<file path="config.mk">
export PLATFORM = asap7
export DESIGN_NAME = cam_pixel_capture
export DESIGN_NICKNAME = d
export VERILOG_FILES = /design/src/rtl/cam_pixel_capture.sv
export SDC_FILE = /design/constraint.sdc
export NUM_CORES = 1
export LEC_CHECK = 0
export ABC_AREA = 1
export BUFFER_PORTS_ARGS = -buffer_cell BUFx4_ASAP7_75t_R
export CORE_UTILIZATION = 50
export CORNER = WC
export CTS_BUF_LIST = BUFx2_ASAP7_75t_R
export DETAILED_ROUTE_END_ITERATION = 16
export PLACE_DENSITY = 0.71
export SLEW_MARGIN = 10
export SYNTH_ARGS = -nofsm -noshare
export SYNTH_HDL_FRONTEND = slang
export SYNTH_SLANG_ARGS = --single-unit
</file>
<file path="constraint.sdc">
# times in ps, capacitances in fF
create_clock -name i_clk -period 780 [get_ports i_clk]
set_clock_uncertainty 5 [all_clocks]
set_input_delay 39 -clock i_clk [delete_from_list [all_inputs] [get_ports i_clk]]
set_output_delay 39 -clock i_clk [all_outputs]
set_load 5 [all_outputs]
</file>
<file path="src/rtl/cam_pixel_capture.sv">
// Parallel camera capture front end: pairs bus bytes into RGB565 pixels,
// tracks row/column, generates frame-buffer write addresses and flags geometry errors.
module cam_pixel_capture #(
  parameter int p_width   = 160,
  parameter int p_height  = 120,
  parameter int p_coord_w = 10,
  parameter int p_addr_w  = 15
) (
  input  logic                 i_clk,
  input  logic                 i_rst,
  input  logic                 i_vsync,
  input  logic                 i_href,
  input  logic [7:0]           i_data,
  input  logic                 i_enable,
  output logic                 o_valid,
  output logic [15:0]          o_data,
  output logic [p_coord_w-1:0] o_row,
  output logic [p_coord_w-1:0] o_col,
  output logic [p_addr_w-1:0]  o_addr,
  output logic                 o_frame_start,
  output logic                 o_frame_done,
  output logic [7:0]           o_frame_count,
  output logic                 o_err_line_len,
  output logic                 o_err_line_cnt
);

  localparam logic [1:0] st_sync   = 2'd0;
  localparam logic [1:0] st_wait   = 2'd1;
  localparam logic [1:0] st_skip   = 2'd2;
  localparam logic [1:0] st_active = 2'd3;

  localparam int c_bcnt_w = $clog2(2 * p_width + 2) + 1;

  localparam logic [p_coord_w-1:0] c_width      = p_coord_w'(p_width);
  localparam logic [p_coord_w-1:0] c_height     = p_coord_w'(p_height);
  localparam logic [p_addr_w-1:0]  c_width_a    = p_addr_w'(p_width);
  localparam logic [c_bcnt_w-1:0]  c_line_bytes = c_bcnt_w'(2 * p_width);

  logic                 vsync_r, href_r, enable_r;
  logic [7:0]           data_r;
  logic                 vsync_d, href_d;
  logic [1:0]           state;
  logic                 seen_high;
  logic                 phase;
  logic [7:0]           hi_byte;
  logic [c_bcnt_w-1:0]  byte_cnt;
  logic [p_coord_w-1:0] col, row;
  logic [p_addr_w-1:0]  addr, line_base;

  logic                 href_rise, vsync_rise, line_end, pix_ok, line_len_bad;
  logic [p_coord_w-1:0] row_inc, col_inc, row_final;
  logic [c_bcnt_w-1:0]  bcnt_inc;

  assign href_rise    = href_r & ~href_d;
  assign vsync_rise   = vsync_r & ~vsync_d;
  // A vsync rise while a line is open closes that line in the same cycle.
  assign line_end     = href_d & (~href_r | vsync_rise);
  assign row_inc      = (row == '1) ? row : row + p_coord_w'(1);
  assign col_inc      = (col == '1) ? col : col + p_coord_w'(1);
  assign bcnt_inc     = (byte_cnt == '1) ? byte_cnt : byte_cnt + c_bcnt_w'(1);
  assign row_final    = line_end ? row_inc : row;
  assign pix_ok       = (col < c_width) && (row < c_height);
  assign line_len_bad = (byte_cnt != c_line_bytes) | phase;

  always_ff @(posedge i_clk) begin
    if (i_rst) begin
      vsync_r        <= 1'b0;
      href_r         <= 1'b0;
      enable_r       <= 1'b0;
      data_r         <= '0;
      vsync_d        <= 1'b0;
      href_d         <= 1'b0;
      state          <= st_sync;
      seen_high      <= 1'b0;
      phase          <= 1'b0;
      hi_byte        <= '0;
      byte_cnt       <= '0;
      col            <= '0;
      row            <= '0;
      addr           <= '0;
      line_base      <= '0;
      o_valid        <= 1'b0;
      o_data         <= '0;
      o_row          <= '0;
      o_col          <= '0;
      o_addr         <= '0;
      o_frame_start  <= 1'b0;
      o_frame_done   <= 1'b0;
      o_frame_count  <= '0;
      o_err_line_len <= 1'b0;
      o_err_line_cnt <= 1'b0;
    end else begin
      vsync_r       <= i_vsync;
      href_r        <= i_href;
      enable_r      <= i_enable;
      data_r        <= i_data;
      vsync_d       <= vsync_r;
      href_d        <= href_r;
      o_valid       <= 1'b0;
      o_frame_start <= 1'b0;
      o_frame_done  <= 1'b0;

      case (state)
        st_sync: begin
          if (vsync_r) begin
            seen_high <= 1'b1;
          end else if (seen_high) begin
            seen_high <= 1'b0;
            state     <= st_wait;
          end
        end

        st_wait: begin
          if (vsync_r) begin
            seen_high <= 1'b1;
            state     <= st_sync;
          end else if (href_rise) begin
            if (enable_r) begin
              state          <= st_active;
              o_frame_start  <= 1'b1;
              o_err_line_len <= 1'b0;
              o_err_line_cnt <= 1'b0;
              o_row          <= '0;
              o_col          <= '0;
              o_addr         <= '0;
              row            <= '0;
              col            <= '0;
              addr           <= '0;
              line_base      <= '0;
              hi_byte        <= data_r;
              phase          <= 1'b1;
              byte_cnt       <= c_bcnt_w'(1);
            end else begin
              state <= st_skip;
            end
          end
        end

        st_skip: begin
          if (vsync_rise) begin
            seen_high <= 1'b1;
            state     <= st_sync;
          end
        end

        st_active: begin
          if (line_end) begin
            if (line_len_bad) o_err_line_len <= 1'b1;
            col      <= '0;
            row      <= row_inc;
            phase    <= 1'b0;
            byte_cnt <= '0;
            // Re-base from the row start so short or long lines never skew later rows.
            if (row < c_height) begin
              line_base <= line_base + c_width_a;
              addr      <= line_base + c_width_a;
            end
          end

          if (vsync_rise) begin
            o_frame_done  <= 1'b1;
            o_frame_count <= o_frame_count + 8'd1;
            if (row_final != c_height) o_err_line_cnt <= 1'b1;
            seen_high     <= 1'b1;
            state         <= st_sync;
          end else if (href_r) begin
            if (href_rise || !phase) begin
              hi_byte  <= data_r;
              phase    <= 1'b1;
              byte_cnt <= href_rise ? c_bcnt_w'(1) : bcnt_inc;
            end else begin
              phase    <= 1'b0;
              byte_cnt <= bcnt_inc;
              col      <= col_inc;
              if (pix_ok) begin
                o_valid <= 1'b1;
                o_data  <= {hi_byte, data_r};
                o_row   <= row;
                o_col   <= col;
                o_addr  <= addr;
                addr    <= addr + p_addr_w'(1);
              end
            end
          end
        end

        default: state <= st_sync;
      endcase
    end
  end

endmodule

</file>
## Word level (Yosys, flattened, before mapping)

Index checks and enable logic that the tools add are counted.

- Register bits after elaboration: 149
- Input port bits: 13
- Output and inout bits: 64
- Logic and storage cells: 181

- Add/sub/neg operators: 6
- $lt $le $gt $ge: 2
- Equal/unequal tests: 27
- Muxes and demuxes: 88
- Bitwise operators: 13
- Reduce and logical (&&, ||, !) cells: 20

Operators by type and width:

| kind | number |
|---|---|
| two-way mux 10 bit | 27 |
| two-way mux 15 bit | 15 |
| case mux 10 bit (2 select lines) | 5 |
| case mux 15 bit (2 select lines) | 3 |
| two-way mux 8 bit | 6 |
| inequality test 2 bit, second input constant | 16 |
| adder 10 x 1 -> 10 bit, second input constant | 3 |
| equality test 10 bit, second input constant | 3 |
| two-way mux 1 bit | 21 |
| AND reduction 6 bit | 3 |
| case mux 8 bit (2 select lines) | 1 |
| adder 15 x 1 -> 15 bit, second input constant | 1 |
| adder 15 x 8 -> 15 bit, second input constant | 1 |
| less-than comparator 10 x 7 -> 1 bit, second input constant | 1 |
| less-than comparator 10 x 8 -> 1 bit, second input constant | 1 |
| two-way mux 2 bit | 5 |
| inequality test 10 x 7 -> 1 bit, second input constant | 1 |
| inequality test 10 x 9 -> 1 bit, second input constant | 1 |
| AND reduction 5 bit | 2 |
| adder 8 x 1 -> 8 bit, second input constant | 1 |
| NOT 1 bit | 8 |
| AND reduction 4 bit | 2 |
| AND reduction 8 bit | 1 |
| AND reduction 7 bit | 1 |
| 19 further kinds | 27 |

## Depth between registers and ports, before layout

Gate-level depths: netlist of the first run.

- Depth in word-level cells: 10
- Gate-level depth with buffers: 12
- Gate-level depth less buffers: 11

## Worst setup path after synthesis of the first run

OpenSTA, ideal clock, no wires.

- Path kind: register -> register
- Start point: register vsync_r
- End point: register o_col[7]
- Setup time: 28.8 ps
- Arrival: 518.4 ps
- Data required time: 746.2 ps
- Slack: 227.8 ps
- Stages on the path, launching flop included: 10
- Buffers on the path: 1
- Period minus slack after synthesis: 552.2 ps
- Path through: DFFHQNx1 > OAI21x1 > NOR2x2 > AND2x4 > AOI21x1 > NOR2x2 > NOR2x2 > BUFx6f > AO21x1 > OA21x2

- Longest elaborated chain between the ends: 3
- Elaborated cells on any way between the ends: 4
- Classes of those cells: eq/ne: 2; bitwise: 1; reduce/logical: 1

Ends and longest elaborated chain:

| element | RTL line | source |
|---|---|---|
| from (decl) | 39 | `logic vsync_r, href_r, enable_r;` |
| from (signal assigned) | 93 | `vsync_r <= i_vsync;` |
| AND 1 bit | 55 | `assign vsync_rise = vsync_r & ~vsync_d;` |
| inequality test 2 bit (no source line) | - |  |
| AND reduction 8 bit (no source line) (*) | - |  |
| to (signal assigned) | 179 | `o_col <= col;` |
| to (decl) | 18 | `output logic [p_coord_w-1:0] o_col,` |

Every way passes the cells marked *; elsewhere a longest branch is shown, timed or not.
A chain may end at the register's enable or synchronous reset.

## Final worst setup path of the first run

- Start point: register vsync_r
- End point: register o_row[1]

- Longest elaborated chain between the ends: 3
- Elaborated cells on any way between the ends: 4
- Classes of those cells: eq/ne: 2; bitwise: 1; reduce/logical: 1

Ends and longest elaborated chain:

| element | RTL line | source |
|---|---|---|
| AND 1 bit | 55 |  |
| inequality test 2 bit (no source line) | - |  |
| AND reduction 8 bit (no source line) (*) | - |  |
| to (signal assigned) | 178 | `o_row <= row;` |
| to (decl) | 17 | `output logic [p_coord_w-1:0] o_row,` |

Marked as above.

==> metrics.csv, run 1 <==
metric;value;unit
ir_drop;0.001068;V
io_buffers;76;
yosys.area.top_type;DFFHQNx1;
cts_inserted_buffers;17;
final_util;58.33;%
drtPass1Iterations;4;
ant_nets;0;
wl_m4;141;um
grt_start_max_net_pins;37;
cp-end-kind;flip-flop;
min_from;i_rst;
tritoncts;built;
synthTopCellsByCount;145 x INVx1, 144 x DFFHQNx1, 100 x AO21x1;
critPathKind;reg2reg;
avgViaCountPerCell;6.793;
tns;0;ps
fmax;1524;MHz
setup_viol;0;
holdWs;15.07;ps
synth.distinct_cells;32;
fin_nets;987;
diodes;0;
min_period;656.0;ps
synth_area_leaders;DFFHQNx1 40%, AO21x1 8.3%, OA21x2 6.4%, AOI21x1 6.1%, INVx1 6.0%;
layout-drive-gt1-share;30.09;%
insertion_delay;132;ps
status;finished clean;
tightestPinTransition;222.3;ps
cp-start-kind;flip-flop;
finalInstanceArea;120.8;um^2
area_growth;14.23;%
cts_max_path_buffers;2;
fill_cells;1140;
core-area;207.1;um^2
synth.top_cell.area_share;39.71;%
postSynthAreaPerCell;0.1218;um^2
hpwl;1371;um
drc;0;
track_usage;8.761;%
start_util;51.06;%
drv_cap;0;
die_area;273.6;um^2
htree_levels;4;
crit_arrival;758;ps
post-place-ws;142.1;ps
fp.dieH;16.54;um
path_clk_slew;70;ps
post-route-period-util;84.11;%
finalMaxSlewViolations;0;
required;882;ps
place.gp.congestion;0.5626;
root_buffer;BUFx2;
vias;7425;
power.total;0.3107;mW
wl_m3;932;um
synth_fp_nets;881;
slew_headroom;30.52;%
cts.sinks;144;
ys.flop_type;DFFHQNx1;
reg2reg_from;vsync_r;
wl_m2;828;um
crit_start;vsync_r;
dp.cells;1014;
rows;53;
fin_ws;124.0;ps
grt_pass1_vias;6815;
grt_setup_unrepaired;no;
grt_pass1_wl;3210;um
io_pins;77;
synth_area;105.7;um^2
grt.overflow.total;0;
dpl-instance-area;113.7;um^2
yosysWarnings;1;
critPathMaxFanout;31;
fin_cells;1093;
syn_inst;868;
ys_ff_latch;144;
cellPowerDensity;2572;mW/mm^2
finalHoldViolations;0;
wirelength;1960;um
yosysSeqAreaShare;39.71;%
synthArstFlopShare;0;%
wire_per_inst;1.793;um
hold_class;in2reg;
chipWidth;16.54;um
drtIter0Drc;133;
leakagePower;1689;nW
synth.most_common_cell;INVx1;
[cells by family after synthesis]
family / Yosys count / synth area share, %
flip-flops: 144 / 39.71
buffers and inverters: 195 / 9.651
XOR/XNOR: 8 / 1.213
AND/OR/NAND/NOR: 233 / 20.54
AO/OA/AOI/OAI: 288 / 28.88
[cell type report]
class	count	area [um^2]	share of cell area, %
clock inverter	15	2.391	1.979
inverter	148	6.532	5.407
tap	106	3.091	2.559
sequential	144	41.99	34.76
clock buffer	17	1.239	1.026
timing repair buffer	134	12.00	9.934
multi-input combinational	529	53.55	44.33
[repair_timing]
item | 4_1_cts | 5_1_grt
hold endpoints to repair | 33 | 11
gates resized for setup | 0 | 0
hold buffers | 36 | 11
setup buffers | 0 | 0
[placed cells by master (no fill, tap or decap), types with 2 or more instances in the layout]
| cell | synthesis | layout |
|---|---|---|
| NOR3x1 | 6 | 6 |
| INVx1 | 145 | 144 |
| AND4x1 | 5 | 5 |
| AND2x2 | 40 | 40 |
| AND5x1 | 2 | 2 |
| INVx2 | 3 | 5 |
| BUFx2 | 41 | 74 |
| NAND2x1 | 53 | 53 |
| INVx5 | 0 | 4 |
| NAND3x1 | 6 | 6 |
| INVx6 | 0 | 3 |
| XOR2x2 | 8 | 8 |
| OR3x1 | 15 | 15 |
| DFFHQNx1 | 144 | 144 |
| OA211x2 | 6 | 6 |
| AOI22x1 | 2 | 2 |
| OA21x2 | 66 | 66 |
| CKINVDCx5p33 | 0 | 3 |
| AO21x1 | 100 | 100 |
| AOI211x1 | 4 | 4 |
| NOR2x1 | 70 | 70 |
| AND3x1 | 27 | 27 |
| AO32x1 | 7 | 7 |
| AOI21x1 | 55 | 55 |
| OAI21x1 | 34 | 34 |
| OR4x1 | 3 | 3 |
| NOR2x2 | 4 | 4 |
| BUFx4 | 0 | 76 |
| OAI22x1 | 11 | 11 |
| INVx4 | 0 | 3 |
[power by group]
part | internal [mW] | leakage [nW] | switching (mW) | total, mW
Clock | 0.0285 | 42.5 | 0.0725 | 0.101
Sequential | 0.176 | 366 | 0.00255 | 0.179
Combinational | 0.0137 | 1280 | 0.0160 | 0.0310
[layer usage]
metal	up-vias	part of all wire, %	global-route usage [%]
M1	3037	-	-
M2	3978	42	21.34
M3	342	48	16.86
M4	68	7.2	2.138
M5	0	3.0	2.491
M6	0	0	0
M7	-	0	0
[worst max-delay path, cell delays in order, from the launching register on]
cell and delay [ps]:
DFFHQNx1 123, OAI21x1 90, NOR2x2 70, AND2x4 48, AOI21x1 29, NOR2x2 65, NOR2x2 110, AO21x1 51
OA21x2 32
[final timing paths]
| path | end | slack [ps] | depth (start not counted) |
|---|---|---|---|
| min reg2reg | o_data[15] | 62 | 1 |
| min | col[8] | 15 | 5 |
| max reg2reg | o_row[1] | 124 | 8 |
| max | o_row[1] | 124 | 8 |
[state kept, by name, indices dropped and copies added (netlist names), 2 cells and up]
| signal | cells |
|---|---|
| row | 10 |
| data_r | 8 |
| addr | 15 |
| state | 2 |
| o_col | 10 |
| o_addr | 15 |
| o_frame_count | 8 |
| line_base | 10 |
| o_row | 10 |
| o_data | 16 |
| col | 10 |
| byte_cnt | 10 |
| hi_byte | 8 |
(Power assumes the default switching activity.)
==> inputs of run 2 (changes only) <==
PLACE_DENSITY = 0.73   (was 0.71)
clock period = 580 ps   (was 780 ps; I/O delays follow)
==> run 2 against run 1 <==
Register-to-register slack lost 98 ps; final area grew 1.3%; sequential cell count is the same; critical endpoint unchanged; largest cell class unchanged; highest routed layer unchanged.
==> metrics.csv, run 2 (synthesis gave the netlist of run 1 again) <==
metric;value;unit
status;finished clean;
finalInstanceArea;122.4;um^2
cp-start-kind;flip-flop;
leakagePower;1721;nW
largest_reg_flops;16;
diodes;0;
top_register;o_data;
htree_levels;4;
drc;0;
power.total;0.4178;mW
critPathKind;reg2reg;
hold_class;in2reg;
io_pins;77;
wl_m4;120;um
fill_cells;1091;
cts_setup_buffers;0;
ant_nets;0;
fin_ws;25.56;ps
fin_nets;1002;
hpwl;1394;um
layout-drive-gt1-share;31.14;%
critPathMaxFanout;31;
drtIter0Drc;146;
dpl-instance-area;114.9;um^2
top_regs;o_data: 16 flops, addr: 15 flops, o_addr: 15 flops;
rows;53;
cellPowerDensity;3414;mW/mm^2
crit_arrival;656;ps
wirelength;1971;um
finalMaxSlewViolations;0;
core-area;207.1;um^2
track_usage;8.879;%
insertion_delay;133;ps
grt_pass1_wl;3249;um
avgViaCountPerCell;6.692;
required;681;ps
ir_drop;0.001420;V
chipWidth;16.54;um
cts_max_path_buffers;2;
tritoncts;built;
fmax;1804;MHz
path_clk_slew;68;ps
cts.sinks;144;
grt_setup_unrepaired;no;
drv_cap;0;
grt.overflow.total;0;
fp.dieH;16.54;um
setup_viol;0;
die_area;273.6;um^2
grt_start_max_net_pins;46;
drtPass1Iterations;4;
root_buffer;BUFx2;
wire_per_inst;1.779;um
cp-end-kind;flip-flop;
r2r_setup_slack;26;ps
slew_headroom;31.77;%
place.gp.congestion;0.5630;
finalHoldViolations;0;
wl_m3;952;um
start_util;51.06;%
mostFrequentLayoutCells;144 x INVx1, 144 x DFFHQNx1, 100 x AO21x1;
tns;0;ps
area_growth;15.73;%
post-route-period-util;95.59;%
grt_pass1_vias;7003;
io_buffers;76;
tightestPinTransition;218.3;ps
cts_inserted_buffers;17;
min_period;554.4;ps
vias;7415;
post-place-ws;41.66;ps
cts_resized;0;
wl_m2;842;um
run 2: cell types whose count changed in the layout (fill, tap and decap cells not counted), sizes merged:
cell,before,now
CKINVDC,4,6
BUF,151,166
INV,159,157
run 2: timing repair:
item	in CTS	in global routing
hold buffers	48	0
endpoints found under the setup margin	0	0
endpoints found under the hold margin	23	0
run 2: metrics by stage:
step           hold WS, ps  util (%)  instances
3_3_place_gp         70.49     55.48       1028
5_1_grt             0.1490     59.10       1108
3_5_place_dp         71.52     55.48       1028
4_1_cts              3.687     59.10       1108
6_report             11.29     59.10       1108
2_1_floorplan        34.95         -        868
run 2: worst max-delay path, stage by stage, from the launching register on:
cell and delay (ps):
DFFHQNx1 108, INVx1 45, AO21x1 55, NOR2x2 27
AND2x4 37, AOI21x1 42, NOR2x2 35, NOR2x2 88
AO21x1 51, OA21x2 32
run 2: path summary, 6_finish.rpt:
| kind | startpoint | endpoint | cells past startpoint |
|---|---|---|---|
| hold reg to reg | data_r[5] | o_data[5] | 1 |
| setup reg to reg | href_r | o_row[1] | 9 |
| hold / removal | i_rst | col[3] | 5 |
| setup / recovery | href_r | o_row[1] | 9 |
run 2: area by class of cell:
class / instances / area [um^2] / share of cell area [%]
clock buffers: 17 / 1.239 / 1.013
clock inverters: 15 / 2.756 / 2.252
inverters: 148 / 6.532 / 5.337
multi-input cells: 529 / 53.55 / 43.76
flip-flops and latches: 144 / 41.99 / 34.31
well taps: 106 / 3.091 / 2.526
repair buffers: 149 / 13.22 / 10.81
run 2: where the power goes:
part           internal, mW  total, mW  switching [mW]
clock                0.0380      0.135          0.0973
sequential            0.236      0.240         0.00276
combinational        0.0192     0.0429          0.0224
run 2: layer usage:
layer | global-route usage, % | vias to the layer above | part of all wire, %
M7 | 0 | - | 0
M6 | 0 | 0 | 0
M5 | 2.694 | 0 | 2.8
M2 | 21.01 | 3983 | 43
M3 | 17.42 | 299 | 48
M4 | 2.223 | 66 | 6.1
M1 | - | 3067 | -
==> inputs of run 3 (changes only) <==
CORE_UTILIZATION = 55   (was 50)
PLACE_DENSITY = 0.79   (was 0.73)
==> run 3 against run 2 <==
Critical path depth up 1; combinational power down 1%; via count increased by 0.89%; critical path type unchanged; largest power group unchanged.
==> metrics.csv, run 3 (synthesis gave the netlist of run 1 again) <==
metric;value;unit
status;finished clean;
cp-start-kind;flip-flop;
drv_cap;0;
wirelength;1920;um
required;682;ps
finalMaxSlewViolations;0;
finalHoldViolations;0;
multi_input_area;53.55;um^2
drtPass1Iterations;3;
fmax;1802;MHz
grt_pass1_vias;6937;
grt.overflow.total;0;
htree_levels;4;
post-route-period-util;95.67;%
tns;0;ps
use_m2;22.62;%
grt_setup_unrepaired;no;
drtIter0Drc;135;
crit_arrival;657;ps
cts_inserted_buffers;17;
fin_nets;1002;
tritoncts;built;
top_regs;o_data: 16 flops, addr: 15 flops, o_addr: 15 flops;
avgViaCountPerCell;6.782;
die_area;251.7;um^2
leakagePower;1721;nW
rows;51;
diodes;0;
critPathKind;reg2reg;
cts.sinks;144;
cts_max_path_buffers;2;
tightestPinTransition;215.8;ps
busiest_layer;M2;
hold_class;in2reg;
use_m4;2.361;%
top_register;o_data;
post-place-ws;36.85;ps
cellPowerDensity;3381;mW/mm^2
largest_reg_flops;16;
place.gp.congestion;0.5457;
root_buffer;BUFx2;
mostFrequentLayoutCells;144 x DFFHQNx1, 143 x INVx1, 100 x AO21x1;
insertion_delay;131;ps
io_buffers;76;
start_util;55.55;%
io_pins;77;
drc;0;
slew_headroom;32.56;%
layout-drive-gt1-share;31.17;%
cp-end-kind;flip-flop;
track_usage;9.598;%
setup_viol;0;
ir_drop;0.001530;V
ant_nets;0;
vias;7481;
fill_cells;1047;
core-area;190.4;um^2
hpwl;1378;um
wl_m4;159;um
critPathMaxFanout;9;
mostFrequentLayoutCell;DFFHQNx1;
wl_m3;937;um
seqCellArea;41.99;um^2
fin_ws;25.11;ps
min_period;554.9;ps
chipWidth;15.87;um
path_clk_slew;67;ps
grt_pass1_wl;3153;um
wire_per_inst;1.741;um
area_growth;14.57;%
grt_start_max_net_pins;41;
m3_usage;18.95;%
wl_m2;761;um
fp.dieH;15.87;um
==> run 3: cell count changes in the layout (fill, tap and decap cells not counted), sizes merged <==
| cell | before | now |
|---|---|---|
| CKINVDC | 6 | 1 |
| INV | 157 | 161 |
==> run 3: worst max-delay path, cell delays in order, from the launching register on <==
cell	delay (ps)
DFFHQNx1	102
INVx1	44
AO21x1	54
NOR2x2	42
AND2x4	43
AOI21x1	29
BUFx2	56
NAND2x1	42
INVx1	48
AOI211x1	41
AOI21x1	22
==> run 3: final timing paths <==
path                            slack, ps      start  cells past startpoint        end
worst min register to register         63  data_r[6]                      1  o_data[6]
worst max-delay path                   25     href_r                     10   addr[10]
worst max register to register         25     href_r                     10   addr[10]
worst min-delay path                   28  i_data[4]                      6  data_r[4]
==> run 3: stage by stage <==
step | power (mW) | utilization, % | std cells | instance area [um^2] | hold slack, ps
finish | 0.4096 | 63.65 | 1103 | 121.2 | 27.50
global route | 0.4206 | 63.65 | 1103 | 121.2 | 12.81
floorplan | 0.2801 | - | 868 | 105.7 | 34.95
global placement | 0.2873 | 60.25 | 1022 | 114.7 | 70.92
CTS | 0.4107 | 63.49 | 1099 | 120.9 | 0.03411
detailed placement | 0.2876 | 60.25 | 1022 | 114.7 | 71.51
==> run 3: power by group <==
group	total (mW)	switching [mW]	internal [mW]
Clock	0.127	0.0918	0.0356
Sequential	0.240	0.00316	0.236
Combinational	0.0424	0.0220	0.0190
==> run 3: what timing repair did <==
action	CTS	global route
hold endpoints to repair	26	4
hold buffers	46	3
setup endpoints to repair	0	2
gates resized for setup	0	1
setup buffers	0	1
==> run 3: area by class of cell <==
class / count / share of cell area (%)
Clock buffer: 17 / 1.023
Clock inverter: 14 / 1.300
Inverter: 148 / 5.403
Multi-Input combinational cell: 529 / 44.20
Sequential cell: 144 / 34.66
Tap cell: 102 / 2.455
Timing Repair Buffer: 149 / 10.96
==> run 3: metal layers <==
layer | share of wire, % | up-vias
M6 | 0 | 0
M1 | - | 3066
M3 | 49 | 351
M7 | 0 | -
M4 | 8.3 | 67
M2 | 40 | 3997
M5 | 3.2 | 0
